===== config.mk =====
export PLATFORM = asap7
export DESIGN_NAME = uart_tx_arbiter
export DESIGN_NICKNAME = d
export VERILOG_FILES = /design/src/rtl/uart_pkg.sv /design/src/rtl/rr_arbiter.sv /design/src/rtl/uart_tx_arbiter.sv
export SDC_FILE = /design/constraint.sdc
export NUM_CORES = 1
export LEC_CHECK = 0
export BUFFER_PORTS_ARGS = -buffer_cell BUFx2_ASAP7_75t_R
export CAP_MARGIN = 10
export CORE_ASPECT_RATIO = 0.5
export CORE_MARGIN = 0.5
export CORE_UTILIZATION = 47
export CORNER = TC
export DETAILED_ROUTE_END_ITERATION = 12
export GPL_TIMING_DRIVEN = 0
export MAX_ROUTING_LAYER = M5
export PLACE_DENSITY = 0.78
export SYNTH_ARGS = -nofsm -noshare
export SYNTH_HDL_FRONTEND = slang
export SYNTH_SLANG_ARGS = --single-unit

===== constraint.sdc =====
# times in ps, capacitances in fF
create_clock -name clk -period 240 [get_ports clk]
set_clock_uncertainty 5 [all_clocks]
set_input_delay 48 -clock clk [delete_from_list [all_inputs] [get_ports clk]]
set_output_delay 48 -clock clk [all_outputs]
set_load 2 [all_outputs]

===== src/rtl/uart_pkg.sv =====
// Shared UART controller definitions: arbiter FSM states and a constant-safe clog2 helper.
package uart_pkg;

    typedef enum logic [1:0] {
        IDLE      = 2'd0,
        ISSUE     = 2'd1,
        WAIT_BUSY = 2'd2,
        WAIT_DONE = 2'd3
    } arb_state_t;

    // Usable in parameter/localparam expressions.
    function automatic int clog2(input int value);
        int result;
        result = 0;
        for (int i = 0; i < 31; i++) begin
            if ((1 << i) < value) begin
                result = i + 1;
            end
        end
        return result;
    endfunction

endpackage


===== src/rtl/rr_arbiter.sv =====
// Combinational round-robin pick: first set request strictly above ptr, else lowest set request.
module rr_arbiter #(
    parameter int NUM_REQ = 4,
    parameter int IDW     = $clog2(NUM_REQ)
) (
    input  logic [NUM_REQ-1:0] req,
    input  logic [IDW-1:0]     ptr,
    output logic [IDW-1:0]     winner,
    output logic               any_req
);

    // Two descending passes; the second overrides with the lowest request above ptr when one exists.
    always_comb begin
        winner  = '0;
        any_req = 1'b0;
        for (int j = NUM_REQ - 1; j >= 0; j--) begin
            if (req[j]) begin
                winner  = IDW'(j);
                any_req = 1'b1;
            end
        end
        for (int j = NUM_REQ - 1; j >= 0; j--) begin
            if (req[j] && (IDW'(j) > ptr)) begin
                winner = IDW'(j);
            end
        end
    end

endmodule


===== src/rtl/uart_tx_arbiter.sv =====
// Round-robin sharing of one UART transmitter among NUM_REQ requesters, one byte per grant,
// with a watchdog on the transmitter acknowledging the start pulse.
module uart_tx_arbiter
    import uart_pkg::*;
#(
    parameter int NUM_REQ      = 4,
    parameter int DATA_BITS    = 8,
    parameter int BUSY_TIMEOUT = 64
) (
    input  logic                         clk,
    input  logic                         rst,
    input  logic [NUM_REQ-1:0]           req,
    input  logic [NUM_REQ*DATA_BITS-1:0] req_data,
    output logic [NUM_REQ-1:0]           req_ack,
    output logic                         tx_start,
    output logic [DATA_BITS-1:0]         tx_data,
    input  logic                         tx_busy,
    output logic [$clog2(NUM_REQ)-1:0]   active_id,
    output logic                         tx_done,
    output logic                         err_timeout
);

    localparam int IDW   = $clog2(NUM_REQ);
    localparam int CNT_W = clog2(BUSY_TIMEOUT + 1);
    localparam logic [CNT_W-1:0] CNT_LAST = CNT_W'(BUSY_TIMEOUT - 1);
    localparam logic [CNT_W-1:0] CNT_MAX  = CNT_W'(BUSY_TIMEOUT);

    arb_state_t state, state_next;
    logic [IDW-1:0]       ptr, ptr_next;
    logic [IDW-1:0]       id_next;
    logic [DATA_BITS-1:0] data_next;
    logic [NUM_REQ-1:0]   ack_next;
    logic                 start_next, done_next, err_next;
    logic [CNT_W-1:0]     cnt, cnt_next;
    logic [IDW-1:0]       winner;
    logic                 any_req;

    rr_arbiter #(
        .NUM_REQ(NUM_REQ),
        .IDW    (IDW)
    ) u_rr (
        .req    (req),
        .ptr    (ptr),
        .winner (winner),
        .any_req(any_req)
    );

    // Every output is registered, so the pulses computed here appear one cycle after the decision.
    always_ff @(posedge clk) begin
        if (rst) begin
            state       <= IDLE;
            ptr         <= IDW'(NUM_REQ - 1);
            active_id   <= '0;
            tx_data     <= '0;
            req_ack     <= '0;
            tx_start    <= 1'b0;
            tx_done     <= 1'b0;
            err_timeout <= 1'b0;
            cnt         <= '0;
        end else begin
            state       <= state_next;
            ptr         <= ptr_next;
            active_id   <= id_next;
            tx_data     <= data_next;
            req_ack     <= ack_next;
            tx_start    <= start_next;
            tx_done     <= done_next;
            err_timeout <= err_next;
            cnt         <= cnt_next;
        end
    end

    always_comb begin
        state_next = state;
        ptr_next   = ptr;
        id_next    = active_id;
        data_next  = tx_data;
        ack_next   = '0;
        start_next = 1'b0;
        done_next  = 1'b0;
        err_next   = 1'b0;
        cnt_next   = cnt;
        case (state)
            // A still-busy transmitter (e.g. finishing a byte aborted by reset) blocks new grants.
            IDLE: begin
                if (any_req && !tx_busy) begin
                    ptr_next          = winner;
                    id_next           = winner;
                    data_next         = req_data[winner*DATA_BITS +: DATA_BITS];
                    ack_next[winner]  = 1'b1;
                    state_next        = ISSUE;
                end
            end
            ISSUE: begin
                start_next = 1'b1;
                cnt_next   = '0;
                state_next = WAIT_BUSY;
            end
            WAIT_BUSY: begin
                if (tx_busy) begin
                    state_next = WAIT_DONE;
                end else if (cnt >= CNT_LAST) begin
                    err_next   = 1'b1;
                    state_next = IDLE;
                end else if (cnt != CNT_MAX) begin
                    cnt_next = cnt + CNT_W'(1);
                end
            end
            WAIT_DONE: begin
                if (!tx_busy) begin
                    done_next  = 1'b1;
                    state_next = IDLE;
                end
            end
            default: state_next = IDLE;
        endcase
    end

endmodule


# [After elaboration in Yosys (flattened, before gate mapping)]
# Index checks and enable logic that the tools add are counted.
# W data, S select, Z words.
[totals] register_bits=28 input_bits=39
[op_classes] bitwise=4 n_eq_ne=10 order_cmp=6 add_sub_neg=1 n_shift=1 reduce_logical=14 n_mux=25
[ops] op="$shiftx A32 B6 Y8" n=1
[ops] op="$mux W2" n=11
[ops] op="$mux W7" n=3
[ops] op="$pmux W7 S2" n=1
[ops] op="$ne A2 B2 Y1 const B" n=5
[ops] op="$mux W1" n=8
[ops] op="$pmux W2 S4" n=1
[ops] op="$add A7 B1 Y7 const B" n=1
[ops] op="$ge A7 B6 Y1 const B" n=1
[ops] op="$ne A7 B7 Y1 const B" n=1
[ops] op="$reduce_or A3 Y1" n=2
[ops] op="$logic_and A1 B1 Y1" n=5
[ops] op="$eq A2 B2 Y1 const B" n=2
[ops] op="$gt A2 B2 Y1 const A" n=2
[ops] op="$not A1 Y1" n=4
[ops] op="$reduce_and A4 Y1" n=1
[ops] op="$lt A2 B3 Y1 const B" n=1
[ops] op="$ne A3 B3 Y1 const B" n=1
[ops] op="$reduce_and A3 Y1" n=1
[ops] op="$demux W1 S2" n=1
[ops] op="$eq A2 B1 Y1 const B" n=1
[ops] op="$ge A2 B1 Y1 const B" n=1
[ops] op="$gt A1 B2 Y1 const A" n=1
[ops] op="$logic_not A2 Y1" n=1
[ops] op="other kinds (4)" n=4

# [Depth between registers and ports, before layout]
# Gate-level depths: netlist (run 1).
[logic_depth] word_depth=11 mapped_depth=8

# [Modules after synthesis]
# A second synthesis (run 1) with hierarchy kept.
[hier_totals] hier_cells=209 area_unflattened_um2=23.372
[modules_own_cells] mod="uart_tx_arbiter" seq_area_each_um2=8.165 area_each_um2=22.118 n_inst=1 cells_each=195
[modules_own_cells] mod="rr_arbiter" seq_area_each_um2=0.000 area_each_um2=1.254 n_inst=1 cells_each=14

# [Worst setup path before layout (run 1)]
# OpenSTA, ideal clock, no wires.
[synth_path] kind="register to register" from="register cnt[0]" to="register cnt[4]" t_arrival_ps=248.8 slack_ps=-34.1 synth_period_minus_slack_ps=274.1 stages_incl_launch_ff=8 path_cell_list="DFFHQNx1 OR4x2 OAI21x1 OR4x1 BUFx3 AO21x1 AO221x1 AND3x1"
[synth_between] elab_chain_len=5 word_cells_on_any_way=10 cone_classes="add/sub (1); order compare (1); eq/ne (3); mux (4); reduce/logical (1)"
[synth_lines] element="from (decl)" line="uart_tx_arbiter.sv:34" text="logic [CNT_W-1:0] cnt, cnt_next;"
[synth_lines] element="from (signal assigned)" line="uart_tx_arbiter.sv:69" text="cnt <= cnt_next;"
[synth_lines] element="$add A7 B1 Y7" line="uart_tx_arbiter.sv:106" text="cnt_next = cnt + CNT_W'(1);"
[synth_lines] element="$mux W7" line="uart_tx_arbiter.sv:105" text="end else if (cnt != CNT_MAX) begin"
[synth_lines] element="$mux W7" line="uart_tx_arbiter.sv:102" text="end else if (cnt >= CNT_LAST) begin"
[synth_lines] element="$mux W7" line="uart_tx_arbiter.sv:100" text="if (tx_busy) begin"
[synth_lines] element="$pmux W7 S2" line="uart_tx_arbiter.sv:83" text="case (state)"
# Parallel ways exist; a longest one is shown, timed or not. The select of a mux whose other input is x is not followed.
# A chain may end at the register's enable or synchronous reset.

# [Worst setup path in the final report (run 1)]
[layout_path] from="register cnt[3]" to="register cnt[4]"
# Same word-level chain as after synthesis.

==> summary.md, run 1 <==
| Metric | Value |
|---|---|
| Status | `complete, but fails checks` |
| Failing checks | `negative setup slack` |
| Setup Slack @ Placement | `-46.97 ps` |
| Setup crit start | `cnt[3]$_SDFFE_PP0P_` |
| Worst slew pin tran | `50.72 ps` |
| Part of the Yosys area used for sequential elements | `a little over a third` |
| Crit-path max FO | `7` |
| CTS sink cnt | `28` |
| GRT Overall Usage | `12.32%` |
| Minimum clock period | `256.2 ps` |
| N_diodes | `0` |
| Final layout net count | `between 300 and 400` |
| I/O pins | `56` |
| Clk root buf | `BUFx2` |
| Fillers | `270` |
| Largest net degree at the start of global routing | `17` |
| Fin util | `64.13%` |
| Peak VDD IR | `2.806 mV` |
| R2R depth | `7` |
| Rows | `18` |
| Crit. End Element | `register` |
| RSZ-0062 raised after global routing | `yes` |
| Setup CP Type | `reg -> reg` |
| RR Endpoint | `cnt[4]$_SDFFE_PP0P_` |
| Leakage power | `28.63 nW` |
| NetSw | `105.1 uW` |
| First-pass GRT wire length | `799 um` |
| Worst reg2reg path startpoint | `cnt[3]$_SDFFE_PP0P_` |
| Post-synthesis cell area | `approximately 23 sq um` |
| Number of global-route vias before repair | `just under 2,000` |
| Layout cell share with drive strength beyond 1 | `roughly 54%` |
| Total power | `337.6 uW` |
| Post-synthesis cell count | `around 190` |
| Pwr Density | `between 10,000 and 15,000 mW/mm^2` |
| Skew-Pair Late Insertion Delay | `53 ps` |
| DR vias | `2,026` |
| Layout Cells excl Fill | `between 200 and 300` |
| Finished Cell Area | `30.63 sq um` |
| Clk pwr share | `17.2%` |
| Slew margin rel. | `84.15%` |
| CP endpoint | `cnt[4]$_SDFFE_PP0P_` |
| Avg Cell Area, Syn | `around 0.12 sq um` |
| Switching share of total power | `31.15%` |
| Vias per inst | `between 6 and 7` |
| Die Span X | `between 10 and 15 um` |
| Port Buffers | `52` |
| Area grow syn2layout | `32.80%` |
| Startpoint Class | `register` |
| TritonCTS clock tree | `built` |
| Final HPWL from detailed placement | `about 350 um` |
| 1st-pass router iterations | `2` |
| Post-synthesis register bit count | `28` |
| Final setup viols | `14` |
| WL/cell | `1.644 um` |
| Part of the cycle the worst path needs | `106.7%` |
| Syn. warnings | `1` |
| Final hold violation count | `0` |
| Post-Syn Nets | `226` |
| Grt ovf | `0` |
| Combinational share of power | `37.4%` |
| DRC Markers | `0` |
| DIE AREA | `64.94 sq um` |
| Achievable frequency | `3.904 GHz` |
| DP Area | `28.20 sq um` |
| Crit path cell chain | `OR4x2 -> OAI21x1 -> OR4x1 -> BUFx6f -> AO21x1 -> AO221x1 -> AND3x1` |
| Slowest stage cell, crit path | `DFFHQNx1` |
| Starting DRT DRC Count | `37` |
| Synth cell types | `26` |
| R2R Setup Slk | `-16 ps` |
| Worst path max stage delay | `between 60 and 70 ps` |
| Starting Density | `48.29%` |
| Worst hold path type | `in -> reg` |
| Chip height | `a little under 6 um` |
| Max-cap viol count | `0` |
| Placed insts | `~280` |
| Flop pwr share | `45.4%` |
| Clock slew at reported path FFs | `51 ps` |
| CTS buffer count | `3` |
| Clock buffer depth | `2` |
| Worst Slack Setup Final | `-16.16 ps` |
| Req. time, crit path | `approximately 280 ps` |
| Htree depth | `1` |
| Post-CTS Hold Buffers | `0` |
| Final WL | `about 500 um` |
| Hold path start | `rst` |
| Global placement routability congestion | `0.5256` |
| Core ar. | `47.76 sq um` |
| Final slew viol count | `0` |
| Antenna viol nets, final | `0` |
| Crit path arrival time | `298 ps` |
| Int Pwr | `232.4 uW` |
worst min path at each step:
| stage | to | slack, ps | cells past startpoint |
|---|---|---|---|
| 3_3_place_gp | cnt[5]$_SDFFE_PP0P_ | 47 | 1 |
| 3_5_place_dp | cnt[5]$_SDFFE_PP0P_ | 48 | 1 |
| 6_report | cnt[3]$_SDFFE_PP0P_ | 6 | 2 |
| 5_1_grt | cnt[0]$_SDFFE_PP0P_ | 4 | 2 |
| 2_1_floorplan | cnt[5]$_SDFFE_PP0P_ | 46 | 1 |
| 4_1_cts | cnt[0]$_SDFFE_PP0P_ | 6 | 2 |
cell families (layout without fill, tap and decap cells):
family,after synthesis,in the layout,synth area share (%)
XOR/XNOR,1,1,0.6953
flip-flops,28,28,35.40
buffers and inverters,39,112,9.735
AND/OR/NAND/NOR,48,48,19.22
AO/OA/AOI/OAI,71,73,34.96
final cells by class:
| class | instances | area [sq um] | area share [%] |
|---|---|---|---|
| plain buffers | 11 | 1.094 | 3.570 |
| clock buffers | 3 | 0.2187 | 0.7139 |
| clock inverters | 1 | 0.07290 | 0.2380 |
| inverters | 27 | 1.254 | 4.093 |
| multi-input cells | 122 | 13.25 | 43.27 |
| flip-flops and latches | 28 | 8.165 | 26.65 |
| well taps | 36 | 1.050 | 3.427 |
| repair buffers | 70 | 5.526 | 18.04 |
cell usage after synthesis:
| master | count | area, sq um |
|---|---|---|
| OA21x2 | 30 | 3.062 |
| DFFHQNx1 | 28 | 8.165 |
| INVx1 | 27 | 1.181 |
| AO21x1 | 10 | 0.8748 |
| AND2x2 | 9 | 0.7873 |
| AO221x1 | 9 | 1.312 |
| AO22x1 | 9 | 1.181 |
| NAND2x1 | 8 | 0.6998 |
| NOR2x1 | 8 | 0.6998 |
| AND3x1 | 7 | 0.6124 |
| BUFx2 | 7 | 0.5103 |
| OR3x1 | 7 | 0.6124 |
| OAI21x1 | 5 | 0.5832 |
| AOI21x1 | 4 | 0.4666 |
| BUFx3 | 3 | 0.2624 |
| OR4x1 | 3 | 0.3062 |
| BUFx6f | 2 | 0.2916 |
| OA211x2 | 2 | 0.2333 |
| OR2x2 | 2 | 0.1750 |
| AND2x4 | 1 | 0.1458 |
| AND5x1 | 1 | 0.1166 |
| AO22x2 | 1 | 0.1458 |
| AOI221x1 | 1 | 0.2041 |
| NAND3x1 | 1 | 0.1604 |
| OR4x2 | 1 | 0.1166 |
| XNOR2x2 | 1 | 0.1604 |
repair_timing:
item / CTS / global route
setup buffers: 13 / 4
gates resized for setup: 5 / 4
cloned: 2 / 1
setup endpoints to repair: 17 / 16
endpoints found under the hold margin: 0 / 0
pin swaps: 11 / 14
registers in the layout, summed over array words and instances, names as in the netlist:
signal,cells
cnt,7
req_ack,4
tx_start,1
state,2
tx_data,8
active_id,2
ptr,2
tx_done,1
err_timeout,1
placed cells by master, fill, tap and decap left out, drive strengths merged, types with 7 or more instances in the layout:
master and count:
OR3 7, BUF 84, INV 28, AND2 10, AO22 11, AO21 10
NAND2 8, NOR2 8, DFFHQN 28, AO221 9, OA21 30, AND3 7
power groups by stage:
stage                     Combinational, mW  Sequential [mW]  Clock (mW)
after global routing                  0.131            0.154      0.0624
after global placement                0.110            0.161           0
final                                 0.126            0.153      0.0582
after CTS                             0.120            0.153      0.0581
after detailed placement              0.111            0.161           0
after floorplan                      0.0850            0.160           0
critical path: cells and delay by family, from the launching register on:
family	cells	cell delay (ps)
AND/OR/NAND/NOR	3	98
buffers and inverters	1	21
AO/OA/AOI/OAI	3	60
flip-flops	1	63
metal layers:
layer / global-route usage, % / wire [um] / vias to the layer above
M5: 3.257 / 29 / 0
M2: 19.48 / 184 / 1048
M1: - / - / 806
M7: - / 0 / -
M6: - / 0 / 0
M3: 20.71 / 238 / 124
M4: 2.517 / 37 / 48
per-stage QoR:
step           hold WS [ps]  setup TNS (ps)
3_3_place_gp          47.36          -534.2
3_5_place_dp          47.69          -576.2
6_report              5.980          -130.6
5_1_grt               3.646          -238.4
4_1_cts               5.746          -125.9
2_1_floorplan         45.62          -293.5
Note: power is estimated with default switching activity, not from simulation.
==> inputs of run 2 (changes only) <==
--- a/config.mk
+++ b/config.mk
@@ -7,14 +7,13 @@
 export LEC_CHECK = 0
 export BUFFER_PORTS_ARGS = -buffer_cell BUFx2_ASAP7_75t_R
 export CAP_MARGIN = 10
-export CORE_ASPECT_RATIO = 0.5
 export CORE_MARGIN = 0.5
 export CORE_UTILIZATION = 47
 export CORNER = TC
 export DETAILED_ROUTE_END_ITERATION = 12
 export GPL_TIMING_DRIVEN = 0
 export MAX_ROUTING_LAYER = M5
-export PLACE_DENSITY = 0.78
+export PLACE_DENSITY = 0.81
 export SYNTH_ARGS = -nofsm -noshare
 export SYNTH_HDL_FRONTEND = slang
 export SYNTH_SLANG_ARGS = --single-unit
==> run 2 against run 1 <==
  * The flow still finishes with violations (negative setup slack)
  * Global-route usage is 0.46 points lower
  * Design area is 1.1% higher
  * Fmax is 1.9% higher
  * Critical path depth stayed put
  * Cell count is 4.4% higher
  * Utilization is 2.3 points higher
  * Count of clock-buffer cells in the layout stayed put
  * Non-clock buffer count is 1 lower
  * Via count is 1.6% lower
  * Critical path type unchanged
  * Sequential power hardly changed
  * Worst hold slack better by 1.2 ps
  * Routed wire length is 1.2% lower
==> summary.md, run 2 (same netlist as run 1, synthesis figures left out) <==
| Metric | Value |
|---|---|
| Status | `complete, but fails checks (unchanged)` |
| Failing checks | `negative setup slack (unchanged)` |
| TritonCTS clock tree | `built (unchanged)` |
| Final layout net count | `302 (unchanged)` |
| Slowest stage cell, crit path | `DFFHQNx1 (unchanged)` |
| Skew-Pair Late Insertion Delay | `50 ps (was 53 ps)` |
| Worst path max stage delay | `62 ps (was 63 ps)` |
| Largest net degree at the start of global routing | `15 (was 17)` |
| 1st-pass router iterations | `2 (unchanged)` |
| Most common cell after layout, fill and taps aside | `BUFx2 (unchanged)` |
| Req. time, crit path | `278 ps (was 282 ps)` |
| Crit path arrival time | `290 ps (was 298 ps)` |
| Clock slew at reported path FFs | `44 ps (was 51 ps)` |
| Die Span X | `8.005 um (was 10.91 um)` |
| CTS buffer count | `3 (unchanged)` |
| Setup tns final | `-118.8 ps (was -130.6 ps)` |
| Worst slew pin tran | `51.80 ps (was 50.72 ps)` |
| Port Buffers | `52 (unchanged)` |
| Largest register by flop count | `tx_data (unchanged)` |
| Delay-heaviest family, CP | `simple AND/OR/NAND/NOR gates (unchanged)` |
| N_diodes | `0 (unchanged)` |
| WL/cell | `1.556 um (was 1.644 um)` |
| Achievable frequency | `3.976 GHz (was 3.904 GHz)` |
| Area grow syn2layout | `34.32% (was 32.80%)` |
| WHS | `7.221 ps (was 5.980 ps)` |
| Crit path cell chain | `OR4x2 -> OAI21x1 -> OR4x1 -> BUFx6f -> AO21x1 -> AO221x1 -> AND3x1 (unchanged)` |
| Vias per inst | `6.412 (was 6.799)` |
| Crit path buf inv count | `1 (unchanged)` |
| WL M4 | `38 um (was 37 um)` |
| Minimum clock period | `251.5 ps (was 256.2 ps)` |
| Startpoint Class | `register (unchanged)` |
| Wire length on M2 | `184 um (unchanged)` |
| Biggest regs | `tx_data: 8 flops, cnt: 7 flops, req_ack: 4 flops (unchanged)` |
| Worst hold path type | `in -> reg (unchanged)` |
| Final setup viols | `14 (unchanged)` |
| Largest register FFs | `8 (unchanged)` |
| Starting Density | `49.44% (was 48.29%)` |
| Pwr Density | `10,640 mW/mm^2 (was 11,020 mW/mm^2)` |
| Peak VDD IR | `2.765 mV (was 2.806 mV)` |
| Routed wl M3 | `224 um (was 238 um)` |
| DR vias | `1,994 (was 2,026)` |
| Chip height | `8.005 um (was 5.954 um)` |
| RSZ-0062 raised after global routing | `yes (unchanged)` |
| Final slew viol count | `0 (unchanged)` |
| DRC Markers | `0 (unchanged)` |
| DIE AREA | `64.08 sq um (was 64.94 sq um)` |
| Final hold violation count | `0 (unchanged)` |
| Worst Slack Setup Final | `-11.48 ps (was -16.16 ps)` |
| Core ar. | `46.66 sq um (was 47.76 sq um)` |
| Max-cap viol count | `0 (unchanged)` |
| Setup Slack @ Placement | `-44.14 ps (was -46.97 ps)` |
| Global placement routability congestion | `0.5171 (was 0.5256)` |
| First-pass GRT wire length | `776 um (was 799 um)` |
| I/O pins | `56 (unchanged)` |
| Grt ovf | `0 (unchanged)` |
| GRT Overall Usage | `11.86% (was 12.32%)` |
| Antenna viol nets, final | `0 (unchanged)` |
| Layout cell share with drive strength beyond 1 | `54.41% (was 54.20%)` |
| Clock buffer depth | `2 (unchanged)` |
| Starting DRT DRC Count | `37 (unchanged)` |
| Final HPWL from detailed placement | `334 um (was 346.7 um)` |
| Most frequent cells in the layout | `BUFx2 (60), OA21x2 (30), DFFHQNx1 (28), INVx1 (25), BUFx3 (17) (was BUFx2 (61), OA21x2 (30), DFFHQNx1 (28), INVx1 (25), BUFx3 (16))` |
| Part of the cycle the worst path needs | `104.8% (was 106.7%)` |
| Htree depth | `1 (unchanged)` |
| Clk root buf | `BUFx2 (unchanged)` |
| Final WL | `484 um (was 490 um)` |
| Crit. End Element | `register (unchanged)` |
| Leakage power | `28.53 nW (was 28.63 nW)` |
| Number of global-route vias before repair | `1,819 (was 1,960)` |
| Rows | `25 (was 18)` |
| Slew margin rel. | `83.81% (was 84.15%)` |
| Crit-path max FO | `8 (was 7)` |
| Setup CP Type | `reg -> reg (unchanged)` |
| CTS sink cnt | `28 (unchanged)` |
==> run 2: report_power, final <==
part | internal (mW) | switching (mW) | total, mW
registers | 0.150 | 0.00291 | 0.153
clock network | 0.0132 | 0.0386 | 0.0517
logic | 0.0661 | 0.0587 | 0.125
total | 0.230 | 0.100 | 0.330
==> run 2: worst reg2reg max path: cells and delay by family, from the launching register on <==
kind	cells	stage delay [ps]
flops	1	62
compound gates	3	58
simple gates	3	97
buf+inv	1	21
==> run 2: final timing paths <==
check	to	cells after the start	slack [ps]	start
worst max-delay path	cnt[4]$_SDFFE_PP0P_	7	-11	cnt[3]$_SDFFE_PP0P_
worst min-delay path	cnt[3]$_SDFFE_PP0P_	2	7	rst
worst min register to register	cnt[5]$_SDFFE_PP0P_	1	47	cnt[5]$_SDFFE_PP0P_
worst max register to register	cnt[4]$_SDFFE_PP0P_	7	-11	cnt[3]$_SDFFE_PP0P_
==> run 2: routing by layer <==
metal  GRT usage, %  part of all wire (%)
M7                -                     0
M6                -                     0
M5            5.162                   7.6
M4            1.514                   7.9
M3            17.71                    46
M2            20.28                    38
==> run 2: timing repair <==
action	4_1_cts	5_1_grt
pin swaps	9	9
hold buffers	0	0
setup endpoints to repair	17	15
endpoints found under the hold margin	0	0
gates cloned	1	2
setup buffers	13	4
resized for setup	2	8
==> run 2: final cells by class <==
cell class                      count  area, sq um
Fill cell                         248        15.67
Multi-Input combinational cell    123        13.41
Tap cell                           50        1.458
Buffer                             11        1.094
Clock buffer                        3       0.2187
Sequential cell                    28        8.165
Inverter                           27        1.239
Timing Repair Buffer               69        5.395
==> run 2: stage by stage <==
| step | std cells | power [mW] | cell area [sq um] | utilization [%] |
|---|---|---|---|---|
| after floorplan | 187 | 0.2452 | 23.36 | - |
| after global placement | 289 | 0.2705 | 28.61 | 61.31 |
| after detailed placement | 289 | 0.2709 | 28.61 | 61.31 |
| after CTS | 305 | 0.3222 | 30.17 | 64.66 |
| after global routing | 311 | 0.3399 | 30.98 | 66.41 |
| final | 311 | 0.3297 | 30.98 | 66.41 |
==> inputs of run 3 (changes only) <==
--- a/config.mk
+++ b/config.mk
@@ -14,6 +14,7 @@
 export GPL_TIMING_DRIVEN = 0
 export MAX_ROUTING_LAYER = M5
 export PLACE_DENSITY = 0.81
+export RECOVER_POWER = 100
 export SYNTH_ARGS = -nofsm -noshare
 export SYNTH_HDL_FRONTEND = slang
 export SYNTH_SLANG_ARGS = --single-unit
==> run 3 against run 2 <==
  * The flow still finishes with violations (negative setup slack)
  * Global-route usage is the same
  * First-iteration DRC count is the same
  * Via count grew 0.10%
  * Fmax shrank 0.27%
  * Flip-flop and latch count is the same
  * Sequential power is essentially flat
  * Design area shrank 0.47%
  * Routed wire length is the same
  * Critical path depth is the same
  * Cell count is the same
  * Critical endpoint is now tx_data[3]$_SDFFE_PP0P_
  * Largest cell class unchanged
==> summary.md, run 3 (same netlist as run 1, synthesis figures left out) <==
| Metric | Value |
|---|---|
| Skew-Pair Late Insertion Delay | `50 ps (about the same)` |
| Starting Density | `49.44% (unchanged)` |
| CTS sink cnt | `28 (unchanged)` |
| Peak VDD IR | `2.760 mV (was 2.765 mV)` |
| Pwr Density | `10,630 mW/mm^2 (was 10,640 mW/mm^2)` |
| Worst Slack Setup Final | `-12.15 ps (was -11.48 ps)` |
| 1st-pass router iterations | `3 (was 2)` |
| Global placement routability congestion | `0.5171 (unchanged)` |
| Max-cap viol count | `0 (unchanged)` |
| Starting DRT DRC Count | `37 (unchanged)` |
| Most common cell after layout, fill and taps aside | `BUFx2 (unchanged)` |
| Final slew viol count | `0 (unchanged)` |
| Final WL | `484 um (unchanged)` |
| Worst reg2reg path startpoint | `ptr[0]$_SDFFE_PP1P_ (was cnt[3]$_SDFFE_PP0P_)` |
| Slew margin rel. | `83.94% (was 83.81%)` |
| Combinational share of power | `37.6% (was 37.8%)` |
| Clock buffer depth | `2 (unchanged)` |
| Htree depth | `1 (unchanged)` |
| Fin util | `66.09% (was 66.41%)` |
| Most frequent cells in the layout | `BUFx2 (63), OA21x2 (30), DFFHQNx1 (28), INVx1 (25), BUFx3 (16) (was BUFx2 (60), OA21x2 (30), DFFHQNx1 (28), INVx1 (25), BUFx3 (17))` |
| Req. time, crit path | `292 ps (was 278 ps)` |
| Largest register by flop count | `tx_data (unchanged)` |
| Slowest stage cell, crit path | `DFFHQNx1 (unchanged)` |
| Startpoint Class | `register (unchanged)` |
| Part of the cycle the worst path needs | `105.1% (was 104.8%)` |
| Flop pwr share | `46.7% (was 46.5%)` |
| Area grow syn2layout | `33.69% (was 34.32%)` |
| Setup CP Type | `reg -> reg (unchanged)` |
| Placed insts | `289 (unchanged)` |
| Achievable frequency | `3.966 GHz (was 3.976 GHz)` |
| Worst slew pin tran | `51.40 ps (was 51.80 ps)` |
| Layout cell share with drive strength beyond 1 | `54.02% (was 54.41%)` |
| Final HPWL from detailed placement | `334 um (unchanged)` |
| Rows | `25 (unchanged)` |
| Grt ovf | `0 (unchanged)` |
| Port Buffers | `52 (unchanged)` |
| Crit path arrival time | `304 ps (was 290 ps)` |
| Final layout net count | `302 (unchanged)` |
| WHS | `7.252 ps (was 7.221 ps)` |
| Number of global-route vias before repair | `1,819 (unchanged)` |
| Final hold violation count | `0 (unchanged)` |
| Clk root buf | `BUFx2 (unchanged)` |
| Die Span X | `8.005 um (unchanged)` |
| NetSw | `99.82 uW (was 100.1 uW)` |
| Crit. End Element | `register (unchanged)` |
| Status | `complete, but fails checks (unchanged)` |
| Total power | `327.9 uW (was 329.7 uW)` |
| CTS buffer count | `3 (unchanged)` |
| Hold Crit Depth | `2 (unchanged)` |
| DR vias | `1,996 (was 1,994)` |
| Final setup viols | `14 (unchanged)` |
| Int Pwr | `228.1 uW (was 229.6 uW)` |
| DRC Markers | `0 (unchanged)` |
| Biggest regs | `tx_data: 8 flops, cnt: 7 flops, req_ack: 4 flops (unchanged)` |
| TritonCTS clock tree | `built (unchanged)` |
| DIE AREA | `64.08 sq um (unchanged)` |
| Largest net degree at the start of global routing | `15 (unchanged)` |
| Cell mode on critical path | `OA21x2` |
| Worst path max stage delay | `56 ps (was 62 ps)` |
| Setup crit start | `ptr[0]$_SDFFE_PP1P_ (was cnt[3]$_SDFFE_PP0P_)` |
| I/O pins | `56 (unchanged)` |
| Chip height | `8.005 um (unchanged)` |
| N_diodes | `0 (unchanged)` |
| Switching share of total power | `30.44% (was 30.37%)` |
| Worst hold path type | `in -> reg (unchanged)` |
| R2R depth | `7 (unchanged)` |
| Clk pwr share | `15.7% (about the same)` |
| Clock slew at reported path FFs | `44 ps (about the same)` |
| Layout Cells excl Fill | `311 (unchanged)` |
| Leakage power | `28.18 nW (was 28.53 nW)` |
| GRT Overall Usage | `11.86% (unchanged)` |
| Crit path cell chain | `BUFx2 -> AND2x4 -> OR3x1 -> OA211x2 -> AO22x1 -> OA21x2 -> OA21x2 (was OR4x2 -> OAI21x1 -> OR4x1 -> BUFx6f -> AO21x1 -> AO221x1 -> AND3x1)` |
| Largest register FFs | `8 (unchanged)` |
| Core ar. | `46.66 sq um (unchanged)` |
| WL/cell | `1.556 um (unchanged)` |
| RSZ-0062 raised after global routing | `yes (unchanged)` |
| Failing checks | `negative setup slack (unchanged)` |
| First-pass GRT wire length | `776 um (unchanged)` |
| Setup Slack @ Placement | `-44.14 ps (unchanged)` |
| Antenna viol nets, final | `0 (unchanged)` |
| Crit-path max FO | `5 (was 8)` |
| Hold path start | `rst (unchanged)` |
| Minimum clock period | `252.2 ps (was 251.5 ps)` |
| Vias per inst | `6.418 (was 6.412)` |
## run 3: area by class of cell
| cell class | instances | area, sq um |
|---|---|---|
| sequential | 28 | 8.165 |
| fill | 250 | 15.82 |
| inverter | 27 | 1.239 |
| clock buffer | 3 | 0.2187 |
| tap | 50 | 1.458 |
| buffer | 11 | 0.9769 |
| timing repair buffer | 69 | 5.380 |
| multi-input combinational | 123 | 13.40 |
## run 3: final timing paths
path / end / slack, ps
max reg2reg: tx_data[3]$_SDFFE_PP0P_ / -12
min reg2reg: cnt[5]$_SDFFE_PP0P_ / 47
max: tx_data[3]$_SDFFE_PP0P_ / -12
min: cnt[3]$_SDFFE_PP0P_ / 7
## run 3: layer usage
layer  track usage, %  wire [um]  up-vias
M1                  -          -      806
M2              20.28        181     1035
M3              17.71        225      113
M4              1.514         41       42
M5              5.162         37        0
M6                  -          0        0
M7                  -          0        -
## run 3: power by group through the flow
stage	clock network [mW]	registers (mW)	logic [mW]
6_report	0.0516	0.153	0.123
5_1_grt	0.0564	0.153	0.128
4_1_cts	0.0522	0.153	0.117
3_5_place_dp	0	0.161	0.110
3_3_place_gp	0	0.160	0.110
2_1_floorplan	0	0.160	0.0850
## run 3: per-stage QoR
stage | TNS (ps) | cell area, sq um
5_1_grt | -231.9 | 30.84
2_1_floorplan | -293.5 | 23.36
3_3_place_gp | -552.7 | 28.61
3_5_place_dp | -567.8 | 28.61
4_1_cts | -142.7 | 30.17
6_report | -133.7 | 30.84
## run 3: critical path, delay by kind of cell (launching register included)
kind                   cells  cell delay [ps]
AOI/OAI and AO/OA          4              117
DFF                        1               56
and+or+nand+nor            2               53
buffers and inverters      1               27
## run 3: repair_timing
action,4_1_cts,5_1_grt
pin swaps,9,9
endpoints found under the setup margin,17,15
resized for setup,2,8
setup buffers,13,4
hold buffers,0,0
cloned,1,2
